===== src/rtl/note_freq_seq.sv =====
// Note-to-divisor sequencer: latches key presses, sustains them for a tick-counted hold,
// and decodes left/right half-period divisors with an optional harmony interval.
module note_freq_seq #(
   parameter int unsigned DIV_W      = 22,
   parameter int unsigned INTERVAL   = 2,
   parameter int unsigned HOLD_TICKS = 50,
   parameter int unsigned TICK_W     = 8
) (
   input  logic             clk,
   input  logic             rst_n,
   input  logic             tick,
   input  logic [3:0]       key_in,
   input  logic             mode,
   input  logic             shift_down,
   input  logic             harmony_en,
   output logic [DIV_W-1:0] note_div_left,
   output logic [DIV_W-1:0] note_div_right,
   output logic [3:0]       letter,
   output logic             active
);

   typedef enum logic [1:0] {StIdle, StPlay, StHold} state_e;

   localparam logic [TICK_W-1:0] HoldLoad  = TICK_W'(HOLD_TICKS);
   localparam logic [4:0]        IntervalW = 5'(INTERVAL);

   state_e            r_state;
   logic [3:0]        r_note;
   logic              r_harm;
   logic [TICK_W-1:0] r_cnt;

   logic              w_valid;
   logic [3:0]        w_idx;
   logic [4:0]        w_right_idx;

   // Half-period divisors for indices 1..16; everything else is the silent divisor 1.
   function automatic logic [17:0] div_lut(input logic [4:0] idx);
      case (idx)
         5'd1:    div_lut = 18'd191571;
         5'd2:    div_lut = 18'd170648;
         5'd3:    div_lut = 18'd151515;
         5'd4:    div_lut = 18'd143266;
         5'd5:    div_lut = 18'd127551;
         5'd6:    div_lut = 18'd113636;
         5'd7:    div_lut = 18'd101215;
         5'd8:    div_lut = 18'd95420;
         5'd9:    div_lut = 18'd85034;
         5'd10:   div_lut = 18'd75758;
         5'd11:   div_lut = 18'd71633;
         5'd12:   div_lut = 18'd63776;
         5'd13:   div_lut = 18'd56818;
         5'd14:   div_lut = 18'd50607;
         5'd15:   div_lut = 18'd47801;
         5'd16:   div_lut = 18'd42553;
         default: div_lut = 18'd1;
      endcase
   endfunction

   always_comb begin
      w_valid = (key_in >= 4'd1) && (key_in <= 4'd7);
      w_idx   = (mode ^ shift_down) ? key_in + 4'd7 : key_in;
   end

   always_ff @(posedge clk or negedge rst_n) begin
      if (!rst_n) begin
         r_state <= StIdle;
         r_note  <= 4'd0;
         r_harm  <= 1'b0;
         r_cnt   <= '0;
      end else begin
         case (r_state)
            StIdle: begin
               if (w_valid) begin
                  r_state <= StPlay;
                  r_note  <= w_idx;
                  r_harm  <= harmony_en;
               end
            end
            StPlay: begin
               if (w_valid) begin
                  r_note <= w_idx;
                  r_harm <= harmony_en;
               end else if (HOLD_TICKS == 0) begin
                  r_state <= StIdle;
                  r_note  <= 4'd0;
                  r_harm  <= 1'b0;
               end else begin
                  // Loading the counter swallows any tick arriving with the release.
                  r_state <= StHold;
                  r_cnt   <= HoldLoad;
               end
            end
            StHold: begin
               if (w_valid) begin
                  r_state <= StPlay;
                  r_note  <= w_idx;
                  r_harm  <= harmony_en;
               end else if (tick) begin
                  if (r_cnt > TICK_W'(1)) begin
                     r_cnt <= r_cnt - 1'b1;
                  end else begin
                     r_state <= StIdle;
                     r_cnt   <= '0;
                     r_note  <= 4'd0;
                     r_harm  <= 1'b0;
                  end
               end
            end
            default: begin
               r_state <= StIdle;
               r_note  <= 4'd0;
               r_harm  <= 1'b0;
               r_cnt   <= '0;
            end
         endcase
      end
   end

   // Right index kept at 5 bits so note + interval beyond 16 falls into the silent default.
   always_comb begin
      w_right_idx    = r_harm ? ({1'b0, r_note} + IntervalW) : {1'b0, r_note};
      note_div_left  = DIV_W'(div_lut({1'b0, r_note}));
      note_div_right = DIV_W'(div_lut(w_right_idx));
      letter         = r_note;
      active         = (r_state != StIdle);
   end

endmodule


===== config.mk =====
export PLATFORM = asap7
export DESIGN_NAME = note_freq_seq
export DESIGN_NICKNAME = d
export VERILOG_FILES = /design/src/rtl/note_freq_seq.sv
export SDC_FILE = /design/constraint.sdc
export NUM_CORES = 1
export LEC_CHECK = 0
export CAP_MARGIN = 20
export CORE_MARGIN = 1
export CORE_UTILIZATION = 50
export CORNER = WC
export CTS_BUF_LIST = BUFx16f_ASAP7_75t_R
export DETAILED_ROUTE_END_ITERATION = 10
export DONT_BUFFER_PORTS = 1
export PLACE_DENSITY = 0.67
export SLEW_MARGIN = 20
export SYNTH_ARGS = -nofsm -noshare
export SYNTH_HDL_FRONTEND = slang
export SYNTH_SLANG_ARGS = --single-unit

===== constraint.sdc =====
# times in ps, capacitances in fF
create_clock -name clk -period 570 [get_ports clk]
set_clock_uncertainty 5 [all_clocks]
set_input_delay 142.5 -clock clk [delete_from_list [all_inputs] [get_ports clk]]
set_output_delay 142.5 -clock clk [all_outputs]
set_load 0.5 [all_outputs]

Word-level counts from Yosys, hierarchy flattened

Memory sizes are Yosys's and may differ from the RTL's.
Cells that the tools add are included.
W data, S select, Z words.

Memories kept: 2
Bits in latches: 0
Bits of input ports: 10
Register bits after elaboration: 15
ROM bits: 864
Output and inout bits: 49
Memory bits (writable): 0

Memory list:

| memory          | depth | width | read ports | clocked after memory_dff | wr ports | line | RTL |
|---|---|---|---|---|---|---|---|
| (no name shown) | 32    | 18    | 1          | 0                        | 0        | 38   | `case (idx)` |
| (no name shown) | 16    | 18    | 1          | 0                        | 0        | 38   |  |

Bitwise logic cells: 2
Multiplexer cells: 23
Equal/unequal tests: 9
Div/mod/pow operators: 0
$lt $le $gt $ge: 3
Reductions and logical operators: 7
Shift-type cells: 0
$mul: 0
$add $sub $neg: 3

Operator list:

| operator              | number |
|---|---|
| $mux W8               | 4 |
| $pmux W8 S3           | 1 |
| $mux W4               | 5 |
| $mux W2               | 5 |
| $gt A8 B1 Y1 const B  | 1 |
| $ne A2 B2 Y1 const B  | 4 |
| $pmux W4 S2           | 1 |
| $reduce_and A4 Y1     | 2 |
| $sub A8 B1 Y8 const B | 1 |
| $ne A3 B3 Y1 const B  | 2 |
| $pmux W2 S3           | 1 |
| $add A4 B2 Y5 const B | 1 |
| $mux W5               | 1 |
| $add A4 B3 Y4 const B | 1 |
| $ge A4 B1 Y1 const B  | 1 |
| $le A4 B3 Y1 const B  | 1 |
| $mux W1               | 4 |
| $reduce_and A3 Y1     | 1 |
| $eq A2 B1 Y1 const B  | 1 |
| $eq A2 B2 Y1 const B  | 1 |
| $logic_not A2 Y1      | 1 |
| $ne A2 B1 Y1 const B  | 1 |
| $pmux W1 S2           | 1 |
| $reduce_bool A2 Y1    | 1 |
| other kinds (4)       | 4 |

Logic depth before layout (Yosys ltp)

Gate-level depths: netlist of the first run.

Word-level depth: 5
Depth in mapped cells: 7
Gate-level depth less buffers: 5

Worst setup path after synthesis of the first run

No wires, ideal clock.

Path type: register -> output
From: reg r_note[3], in the netlist letter[3]
To: out note_div_left[8]
Slack: 69.6 ps
Required time: 422.5 ps
Arrival: 352.9 ps
Stages on the path, launching flop included: 7
Path through: DFFASRHQNx1 BUFx2 OR2x2 BUFx2 OR3x1 OA211x2 BUFx2

Cells in the longest elaborated chain, start to end: 1

Ends and longest elaborated chain:

| element                | line | RTL |
|---|---|---|
| from (decl)            | 28   | `logic [3:0] r_note;` |
| from (signal assigned) | 75   | `r_note <= w_idx;` |
| from (signal assigned) | 81   | `r_note <= w_idx;` |
| from (signal assigned) | 96   | `r_note <= w_idx;` |
| $mem_v2 Z16 W18        | -    |  |
| to (decl)              | 16   | `output logic [DIV_W-1:0] note_div_left,` |

No other way between the ends.

Final worst setup path of the first run

From: reg r_harm
To: out note_div_right[2]

Cells in the longest elaborated chain, start to end: 2

Ends and longest elaborated chain:

| element                | line | RTL |
|---|---|---|
| from (decl)            | 29   | `logic r_harm;` |
| from (signal assigned) | 76   | `r_harm <= harmony_en;` |
| from (signal assigned) | 82   | `r_harm <= harmony_en;` |
| from (signal assigned) | 97   | `r_harm <= harmony_en;` |
| $mux W5                | 121  | `w_right_idx = r_harm ? ({1'b0, r_note} + IntervalW) : {1'b0, r_note};` |
| $mem_v2 Z32 W18        | -    |  |
| to (decl)              | 17   | `output logic [DIV_W-1:0] note_div_right,` |

No other way between the ends.

==> results of run 1 <==
==> worst max-delay path, stage by stage, from the launching register on <==
cell,delay (ps)
DFFASRHQNx1,101
BUFx2,66
NAND2x1,46
NOR2x1,35
AO21x1,43
NAND2x1,17
AND4x1,50
==> metrics by stage <==
stage / setup slack, ps / util
5_1_grt: 3.49 / 0.538
2_1_floorplan: 69.6 / -
4_1_cts: 16.5 / 0.538
6_report: 12.7 / 0.538
3_3_place_gp: 76.5 / 0.523
3_5_place_dp: 72.7 / 0.523
==> power by group through the flow <==
stage	logic, uW	registers, uW	clock network (uW)
2_1_floorplan	129	30.1	0
3_3_place_gp	137	30.8	0
3_5_place_dp	137	30.9	0
4_1_cts	137	30.6	40.9
5_1_grt	144	31.0	41.8
6_report	138	30.6	40.7
==> synth_stat cells (11+ instances only) <==
library cell / count
NOR2x1: 17
OR3x1: 13
NAND2x1: 24
BUFx2: 34
AND2x2: 19
AO221x1: 11
OA21x2: 25
DFFASRHQNx1: 15
AO21x1: 37
OA211x2: 11
INVx1: 17
==> state kept, by name, indices dropped and copies added, names as in the netlist <==
signal   flops
letter       4
r_cnt        8
r_harm       1
r_state      2
==> cell type report <==
cell class / count / area share
flip-flops and latches: 15 / 0.160
tie cells: 23 / 0.0283
repair buffers: 14 / 0.0365
inverters: 18 / 0.0226
clock buffers: 3 / 0.0271
well taps: 60 / 0.0492
multi-input cells: 231 / 0.674
clock inverters: 1 / 0.00246
==> worst max path at each step <==
stage              start                 end  slack, ps  depth (start not counted)
3_3_place_gp   letter[3]  note_div_right[12]         77                          5
6_report          r_harm   note_div_right[2]         13                          6
5_1_grt        letter[0]  note_div_right[13]          3                          5
4_1_cts           r_harm   note_div_right[2]         17                          6
2_1_floorplan  letter[3]    note_div_left[8]         70                          6
3_5_place_dp      r_harm   note_div_right[2]         73                          6
==> kinds of logic after synthesis <==
kind of cell,after synthesis,share of synthesized area
AO/OA/AOI/OAI,124,0.407
AND/OR/NAND/NOR,97,0.255
buffers and inverters,60,0.123
flip-flops,15,0.168
XOR/XNOR,8,0.0378
adder cells (fa/ha/maj),2,0.00774
other,2,0.00258
==> per-layer routing <==
metal / vias up / routed length, microns
M1: 1055 / -
M2: 1495 / 291
M3: 227 / 331
M4: 27 / 122
M6: 0 / 0
M5: 0 / 21
M7: - / 0
==> layout by cell type, fill, tap and decap left out, drive strengths merged, types with 11 or more instances in the layout <==
master and instances:
AO21 37, OA21 25, NAND2 24, AND2 19, INV 19, NOR2 17
BUF 17, DFFASRHQN 15, TIEHI 15, OR3 13, AO221 12, OA211 11
==> metrics.md, run 1 <==
| Metric | Value |
|---|---|
| Outcome | `complete, no violations` |
| Most used flip-flop cell after synthesis | `DFFASRHQNx1` |
| Final hold violations | `0` |
| Y dimension of the die | `between 10 and 15 microns` |
| Synthesized area divided by synthesized cell count | `~0.11 sq um` |
| Vias | `about 2800` |
| Count of input and output buffers | `0` |
| Post-synth top area share | `0.168` |
| H-tree depth | `1` |
| Internal reg-to-reg setup slack | `between 150 and 200 ps` |
| Detailed placer's ending HPWL | `about 560 microns` |
| Worst reg2reg path depth | `5` |
| Leakage power figure | `0.353 uW` |
| Max-Cap Viols | `0` |
| Maximum fanout along the worst path | `13` |
| Peak clock frequency supported by timing | `1.79 GHz` |
| Largest vdd supply drop | `just under 2 mV` |
| Nets@finish | `316` |
| Category of the worst setup path launch point | `register` |
| M2 track demand over resource | `0.221` |
| Overflow after GRT | `0` |
| Clock Sinks | `15` |
| Initial core utilization | `0.513` |
| Number of design-rule violations left by the first detailed-router iteration | `110` |
| Number of global-route vias before repair | `2454` |
| Worst relative slew slack | `0.568` |
| Area growth syn-to-layout | `4.90%` |
| Dpl cell area | `34.5 sq um` |
| Cell-internal power | `roughly 120 uW` |
| Clock buffer count from CTS | `3` |
| Unrepaired setup endpoints after global routing | `no` |
| Die area | `105 sq um` |
| Fraction of layout cells with a size suffix above 1 | `0.321` |
| Cts-stage hold buffer count | `0` |
| Overall global routing resource usage | `0.0883` |
| Number of diodes | `0` |
| Gate Count Post-Synth | `308` |
| Proportion of power drawn by combinational gates | `0.659` |
| I/O pin count | `just under 60` |
| Maximum buffer depth of the clock tree | `2` |
| Worst hold slack | `54.3 ps` |
| Worst Path Required | `around 420 ps` |
| Time the final worst path needs with I/O delays and setup | `557 ps` |
| R2r startpoint | `r_state[1]` |
| Iteration count of the initial detailed-routing pass | `4` |
| Final RePlAce weighted congestion | `0.582` |
| CTS tree | `done` |
| #FFs+latches synth | `15` |
| Post-synthesis cell area | `~34 sq um` |
| Fill cells | `361` |
| Crit Reg-Reg Endpoint | `r_cnt[2]` |
| Post-synthesis async set-or-reset flop share | `1.00` |
| Most area-consuming cells after synthesis | `DFFASRHQNx1 (17%), AO21x1 (9.5%), OA21x2 (7.5%)` |
| Largest net degree at the start of global routing | `48` |
| Sequential cell area | `5.69 sq um` |
| Clock latency of the later-clocked register in the worst-skew pair | `51 ps` |
| Clock network fraction of total power | `0.195` |
| Cell type with the largest total area after synthesis | `DFFASRHQNx1` |
| Switching pwr | `about 88 uW` |
| Cell count after placement | `361` |
| Post-route fraction of the period consumed by the critical path | `0.978` |
| First-pass GRT wire length | `1170 microns` |
| Overall routed net length | `766 microns` |
| Setup violations, final | `0` |
| GR Layer Usage M4 | `0.0417` |
| Number of buffers inserted to repair setup after CTS | `0` |
| Post-synthesis sequential area ratio | `0.168` |
| Post-route total power | `209 uW` |
| Crit path capture type | `primary output` |
| Classification of the worst-slack hold path | `in2async` |
| Core ar. | `66.0 sq um` |
| Root Buffer Master | `BUFx16f` |
| Worst-Margin Slew | `around 140 ps` |
| Crit path DAT | `410 ps` |
| M3 track demand over resource | `0.153` |
| Type of the worst setup path | `reg2out` |
| Warnings, synthesis | `1` |
| Non-Filler Instances | `365` |
| Clock-pin slew on the worst setup and hold paths | `15 ps` |
| Row count | `30` |
| Busiest layer in global routing | `M2` |
| Count of instances resized after the clock tree is built | `0` |
| ANT nets after route | `0` |
| Switching power as a share of total power | `0.423` |
| Area of the multi-input gates | `24.0 sq um` |
| Drc violations | `0` |
| Floorplan die width | `10.2 microns` |
| WL/cell | `roughly 2.1 microns` |
| Slew Limit Fails | `0` |
| Total power per unit cell area | `5870 nW/um^2` |
| Post-route cell area | `35.6 sq um` |
| Setup TNS | `0 ps` |
| Power share of the sequential group | `0.147` |
| Ratio of routed vias to standard cells | `7.68` |
| Count of cell types in the netlist | `34` |
(Power assumes the default switching activity.)
==> inputs of run 2 (changes only) <==
==> constraint.sdc (replaced) <==
# times in ps, capacitances in fF
create_clock -name clk -period 610 [get_ports clk]
set_clock_uncertainty 5 [all_clocks]
set_input_delay 152.5 -clock clk [delete_from_list [all_inputs] [get_ports clk]]
set_output_delay 152.5 -clock clk [all_outputs]
set_load 0.5 [all_outputs]
==> run 2 against run 1 <==
First-iteration DRC count decreased by 8.2%. Highest routed layer unchanged. Sequential share of layout area increased by 0.24 points. Hold slack improved by 11 ps.
==> metrics.md, run 2 (synthesized netlist as in run 1, its figures left out) <==
| Metric | Value |
|---|---|
| H-tree depth | `1 (unchanged)` |
| R2r startpoint | `r_cnt[1] (was r_state[1])` |
| Time the final worst path needs with I/O delays and setup | `583 ps` |
| Number of global-route vias before repair | `2473 (was 2454)` |
| Maximum buffer depth of the clock tree | `2 (unchanged)` |
| Peak clock frequency supported by timing | `1.71 GHz` |
| Dpl cell area | `34.0 sq um (was 34.5 sq um)` |
| Worst hold slack | `65.5 ps (was 54.3 ps)` |
| Overall routed net length | `758 microns (was 766 microns)` |
| Fill cells | `366 (was 361)` |
| ANT nets after route | `0 (unchanged)` |
| Clock-pin slew on the worst setup and hold paths | `14 ps (was 15 ps)` |
| Worst reg2reg path depth | `5 (unchanged)` |
| Switching power as a share of total power | `0.423 (about the same)` |
| Clock buffer count from CTS | `3 (unchanged)` |
| Count of input and output buffers | `0 (unchanged)` |
| Overflow after GRT | `0 (unchanged)` |
| Classification of the worst-slack hold path | `in2async (unchanged)` |
| I/O pin count | `59 (unchanged)` |
| Number of buffers inserted to repair setup after CTS | `0 (unchanged)` |
| Total power per unit cell area | `5480 nW/um^2 (was 5870 nW/um^2)` |
| Row count | `30 (unchanged)` |
| Clock Sinks | `15 (unchanged)` |
| Clock latency of the later-clocked register in the worst-skew pair | `50 ps (was 51 ps)` |
| Die area | `105 sq um (unchanged)` |
| Number of design-rule violations left by the first detailed-router iteration | `101 (was 110)` |
| Crit path DAT | `426 ps (was 410 ps)` |
| Largest vdd supply drop | `2.05 mV (was 1.95 mV)` |
| Most common library cell in the layout ignoring fill and taps | `AO21x1 (unchanged)` |
| Clock network fraction of total power | `0.192 (was 0.195)` |
| Post-route cell area | `35.0 sq um (was 35.6 sq um)` |
| Proportion of power drawn by combinational gates | `0.659 (about the same)` |
| Number of flip-flops in the largest register | `8 (unchanged)` |
| Iteration count of the initial detailed-routing pass | `4 (unchanged)` |
| Max-Cap Viols | `0 (unchanged)` |
| Y dimension of the die | `10.2 microns (unchanged)` |
| Internal reg-to-reg setup slack | `178 ps (was 163 ps)` |
| Area of the multi-input gates | `24.0 sq um (unchanged)` |
| Maximum fanout along the worst path | `28 (was 13)` |
| WL/cell | `2.11 microns (was 2.10 microns)` |
| Category of the worst setup path launch point | `register (unchanged)` |
| Sequential cell area | `5.69 sq um (unchanged)` |
| Initial core utilization | `0.513 (unchanged)` |
| Floorplan die width | `10.2 microns (unchanged)` |
| Worst-Margin Slew | `186 ps (was 138 ps)` |
| Vias | `2809 (was 2804)` |
| Setup violations, final | `0 (unchanged)` |
| Nets@finish | `310 (was 316)` |
| Number of diodes | `0 (unchanged)` |
| Slew Limit Fails | `0 (unchanged)` |
| Routed M2 length | `271 microns (was 291 microns)` |
| Outcome | `complete, no violations (unchanged)` |
| Post-route total power | `192 uW (was 209 uW)` |
| Cts-stage hold buffer count | `0 (unchanged)` |
| Overall global routing resource usage | `0.0876 (was 0.0883)` |
| Crit Reg-Reg Endpoint | `letter[3] (was r_cnt[2])` |
| CTS tree | `done (unchanged)` |
| Post-route fraction of the period consumed by the critical path | `0.956` |
| Crit path capture type | `primary output (unchanged)` |
| Area growth syn-to-layout | `3.36% (was 4.90%)` |
| Switching pwr | `81.2 uW (was 88.4 uW)` |
| Count of instances resized after the clock tree is built | `0 (unchanged)` |
| Largest net degree at the start of global routing | `48 (unchanged)` |
| Power share of the sequential group | `0.149 (was 0.147)` |
| Length of routed M3 wiring | `330 microns (was 331 microns)` |
| Worst Path Required | `453 ps (was 423 ps)` |
| Register with the most flip-flops | `r_cnt (unchanged)` |
| M4 Wirelength | `132 microns (was 122 microns)` |
| Setup TNS | `0 ps (unchanged)` |
| Drc violations | `0 (unchanged)` |
| Core ar. | `66.0 sq um (unchanged)` |
| Cell-internal power | `111 uW (was 120 uW)` |
| Detailed placer's ending HPWL | `540 microns (was 558 microns)` |
| Leakage power figure | `0.344 uW (was 0.353 uW)` |
| Type of the worst setup path | `reg2out (unchanged)` |
| Final RePlAce weighted congestion | `0.571 (was 0.582)` |
| Final hold violations | `0 (unchanged)` |
| Worst relative slew slack | `0.418 (was 0.568)` |
| Fraction of layout cells with a size suffix above 1 | `0.308 (was 0.321)` |
| Root Buffer Master | `BUFx16f (unchanged)` |
| Ratio of routed vias to standard cells | `7.82 (was 7.68)` |
| Unrepaired setup endpoints after global routing | `no (unchanged)` |
| First-pass GRT wire length | `1180 microns (was 1170 microns)` |
| Commonest cells after routing, fill and taps aside | `AO21x1 (37), OA21x2 (25), NAND2x1 (24) (unchanged)` |
[run 2: changes by cell type in the layout (fill, tap and decap cells not counted), sizes merged]
cell / before / now
BUF: 17 / 11
[run 2: how the worst max path moves through the flow]
stage,slack [ps],endpoint,startpoint,cells past startpoint
after detailed placement,83,note_div_right[12],letter[3],5
after floorplan,100,note_div_left[8],letter[3],6
final,27,note_div_right[12],letter[3],5
after global placement,85,note_div_right[12],letter[3],5
after CTS,28,note_div_right[12],letter[3],5
after global routing,17,note_div_right[12],letter[3],5
[run 2: metal layers]
layer / part of all wire / GRT usage / vias to the layer above
M1: - / - / 1043
M2: 0.36 / 0.211 / 1529
M3: 0.44 / 0.158 / 209
M4: 0.17 / 0.0405 / 28
M5: 0.032 / 0.0192 / 0
M6: 0 / 0 / 0
M7: 0 / 0 / -
[run 2: metrics by stage]
stage | instances | worst slack [ps] | util
final | 359 | 26.6 | 0.530
after global routing | 359 | 17.1 | 0.530
after CTS | 359 | 28.1 | 0.530
after detailed placement | 355 | 83.1 | 0.515
after global placement | 355 | 85.2 | 0.515
after floorplan | 329 | 99.6 | -
[run 2: layout make-up]
| type | instances | area share |
|---|---|---|
| timing repair buffer | 8 | 0.0229 |
| tie | 23 | 0.0287 |
| clock inverter | 1 | 0.00166 |
| clock buffer | 3 | 0.0275 |
| multi-input combinational | 231 | 0.684 |
| inverter | 18 | 0.0229 |
| tap | 60 | 0.0499 |
| sequential | 15 | 0.162 |
[run 2: worst max-delay path: stages, from the launching register on]
cell	delay [ps]
DFFASRHQNx1	84
BUFx3	78
AND2x2	74
XNOR2x2	61
OA211x2	54
NOR2x1	19
[run 2: power groups by stage]
| stage | combinational (uW) | sequential (uW) | clock, uW |
|---|---|---|---|
| finish | 127 | 28.5 | 36.9 |
| global placement | 126 | 28.7 | 0 |
| detailed placement | 126 | 28.8 | 0 |
| floorplan | 121 | 28.1 | 0 |
| CTS | 127 | 28.5 | 37.1 |
| global route | 133 | 28.9 | 38.2 |
==> inputs of run 3 (changes only) <==
--- a/config.mk
+++ b/config.mk
@@ -9,7 +9,7 @@
 export CORE_MARGIN = 1
 export CORE_UTILIZATION = 50
 export CORNER = WC
-export CTS_BUF_LIST = BUFx16f_ASAP7_75t_R
+export CTS_BUF_LIST = BUFx8_ASAP7_75t_R
 export DETAILED_ROUTE_END_ITERATION = 10
 export DONT_BUFFER_PORTS = 1
 export PLACE_DENSITY = 0.67
==> run 3 against run 2 <==
Final cell count is the same. Combinational power hardly changed. Total power is 8.4% lower.
==> metrics.md, run 3 (synthesized netlist as in run 1, its figures left out) <==
| Metric | Value |
|---|---|
| Outcome | `complete, no violations (unchanged)` |
| H-tree depth | `1 (unchanged)` |
| Final RePlAce weighted congestion | `0.571 (unchanged)` |
| Category of the worst setup path launch point | `register (unchanged)` |
| Max-Cap Viols | `0 (unchanged)` |
| Count of input and output buffers | `0 (unchanged)` |
| Vias | `2787 (was 2809)` |
| M4 Wirelength | `126 microns (was 132 microns)` |
| Number of design-rule violations left by the first detailed-router iteration | `87 (was 101)` |
| Clock Sinks | `15 (unchanged)` |
| Worst relative slew slack | `0.413 (was 0.418)` |
| WL/cell | `2.08 microns (was 2.11 microns)` |
| Number of buffers inserted to repair setup after CTS | `0 (unchanged)` |
| Overall global routing resource usage | `0.0866 (was 0.0876)` |
| Crit path DAT | `437 ps (was 426 ps)` |
| Most common library cell in the layout ignoring fill and taps | `AO21x1 (unchanged)` |
| GR Layer Usage M4 | `0.0405 (unchanged)` |
| Busiest layer in global routing | `M2 (unchanged)` |
| Overflow after GRT | `0 (unchanged)` |
| Clock latency of the later-clocked register in the worst-skew pair | `62 ps (was 50 ps)` |
| Largest net degree at the start of global routing | `48 (unchanged)` |
| Leakage power figure | `0.332 uW (was 0.344 uW)` |
| Time the final worst path needs with I/O delays and setup | `594 ps (was 583 ps)` |
| Ratio of routed vias to standard cells | `7.76 (was 7.82)` |
| Die area | `105 sq um (unchanged)` |
| Largest vdd supply drop | `1.71 mV (was 2.05 mV)` |
| Peak clock frequency supported by timing | `1.68 GHz (was 1.71 GHz)` |
| Initial core utilization | `0.513 (unchanged)` |
| Worst hold slack | `50.7 ps (was 65.5 ps)` |
| Cts-stage hold buffer count | `0 (unchanged)` |
| Area growth syn-to-layout | `2.07% (was 3.36%)` |
| Dpl cell area | `34.0 sq um (unchanged)` |
| Total power per unit cell area | `5090 nW/um^2 (was 5480 nW/um^2)` |
| Number of diodes | `0 (unchanged)` |
| I/O pin count | `59 (unchanged)` |
| Commonest cells after routing, fill and taps aside | `AO21x1 (37), OA21x2 (25), NAND2x1 (24) (unchanged)` |
| Root Buffer Master | `BUFx8 (was BUFx16f)` |
| Length of routed M3 wiring | `325 microns (was 330 microns)` |
| Unrepaired setup endpoints after global routing | `no (unchanged)` |
| Number of flip-flops in the largest register | `8 (unchanged)` |
| Routed M2 length | `273 microns (was 271 microns)` |
| Register with the most flip-flops | `r_cnt (unchanged)` |
| Setup violations, final | `0 (unchanged)` |
| Final hold violations | `0 (unchanged)` |
| Type of the worst setup path | `reg2out (unchanged)` |
| Row count | `30 (unchanged)` |
| Overall routed net length | `748 microns (was 758 microns)` |
| Post-route fraction of the period consumed by the critical path | `0.974 (was 0.956)` |
| Y dimension of the die | `10.2 microns (unchanged)` |
| Worst Path Required | `453 ps (about the same)` |
| Classification of the worst-slack hold path | `in2async (unchanged)` |
| Core ar. | `66.0 sq um (unchanged)` |
| First-pass GRT wire length | `1170 microns (was 1180 microns)` |
| Fraction of layout cells with a size suffix above 1 | `0.308 (unchanged)` |
| M3 track demand over resource | `0.158 (unchanged)` |
| Drc violations | `0 (unchanged)` |
| Clock-pin slew on the worst setup and hold paths | `21 ps (was 14 ps)` |
| Iteration count of the initial detailed-routing pass | `4 (unchanged)` |
| Detailed placer's ending HPWL | `540 microns (unchanged)` |
| Number of global-route vias before repair | `2465 (was 2473)` |
| Setup TNS | `0 ps (unchanged)` |
| Clock buffer count from CTS | `3 (unchanged)` |
| Count of instances resized after the clock tree is built | `0 (unchanged)` |
| Floorplan die width | `10.2 microns (unchanged)` |
| Slew Limit Fails | `0 (unchanged)` |
| Maximum buffer depth of the clock tree | `2 (unchanged)` |
| Crit path capture type | `primary output (unchanged)` |
| Worst-Margin Slew | `188 ps (was 186 ps)` |
| CTS tree | `done (unchanged)` |
| Post-route cell area | `34.6 sq um (was 35.0 sq um)` |
| Nets@finish | `310 (unchanged)` |
| Maximum fanout along the worst path | `28 (unchanged)` |
| ANT nets after route | `0 (unchanged)` |
| M2 track demand over resource | `0.210 (was 0.211)` |
==> run 3: where the power goes <==
group	switching (uW)	total (uW)	internal, uW
registers	4.61	28.4	23.8
logic	66.1	126	59.8
clock network	8.03	21.4	13.4
total	78.7	176	96.9
==> run 3: final cells by class <==
type | instances | area, sq um
Sequential cell | 15 | 5.69
Clock buffer | 3 | 0.525
Multi-Input combinational cell | 231 | 24.0
Tap cell | 60 | 1.75
Inverter | 18 | 0.802
Clock inverter | 1 | 0.0583
Fill cell | 373 | 31.4
Tie cell | 23 | 1.01
Timing Repair Buffer | 8 | 0.802
==> run 3: worst paths after layout <==
path | startpoint | to | slack, ps | cells after the start
max | letter[3] | note_div_right[12] | 16 | 5
max in group asynchronous | rst_n | r_state[0] | 531 | 0
max reg2reg | r_cnt[1] | letter[3] | 177 | 5
min in group clk | r_cnt[7] | r_cnt[7] | 78 | 1
min | rst_n | r_cnt[7] | 51 | 0
min reg2reg | r_cnt[7] | r_cnt[7] | 78 | 1
==> run 3: per-layer routing <==
metal / part of all wire / up-vias
M3: 0.43 / 192
M4: 0.17 / 25
M7: 0 / -
M5: 0.029 / 0
M6: 0 / 0
M2: 0.36 / 1527
M1: - / 1043
==> run 3: metrics by stage <==
| stage | total power [uW] | instances | util | setup slack (ps) |
|---|---|---|---|---|
| after floorplan | 149 | 329 | - | 99.6 |
| after global placement | 155 | 355 | 0.515 | 85.2 |
| after detailed placement | 155 | 355 | 0.515 | 83.1 |
| after CTS | 177 | 359 | 0.524 | 14.2 |
| after global routing | 184 | 359 | 0.524 | 3.22 |
| final | 176 | 359 | 0.524 | 15.7 |
==> run 3: worst max-delay path, stage by stage (launching register included) <==
cell	delay, ps
DFFASRHQNx1	86
BUFx3	78
AND2x2	74
XNOR2x2	61
OA211x2	54
NOR2x1	18
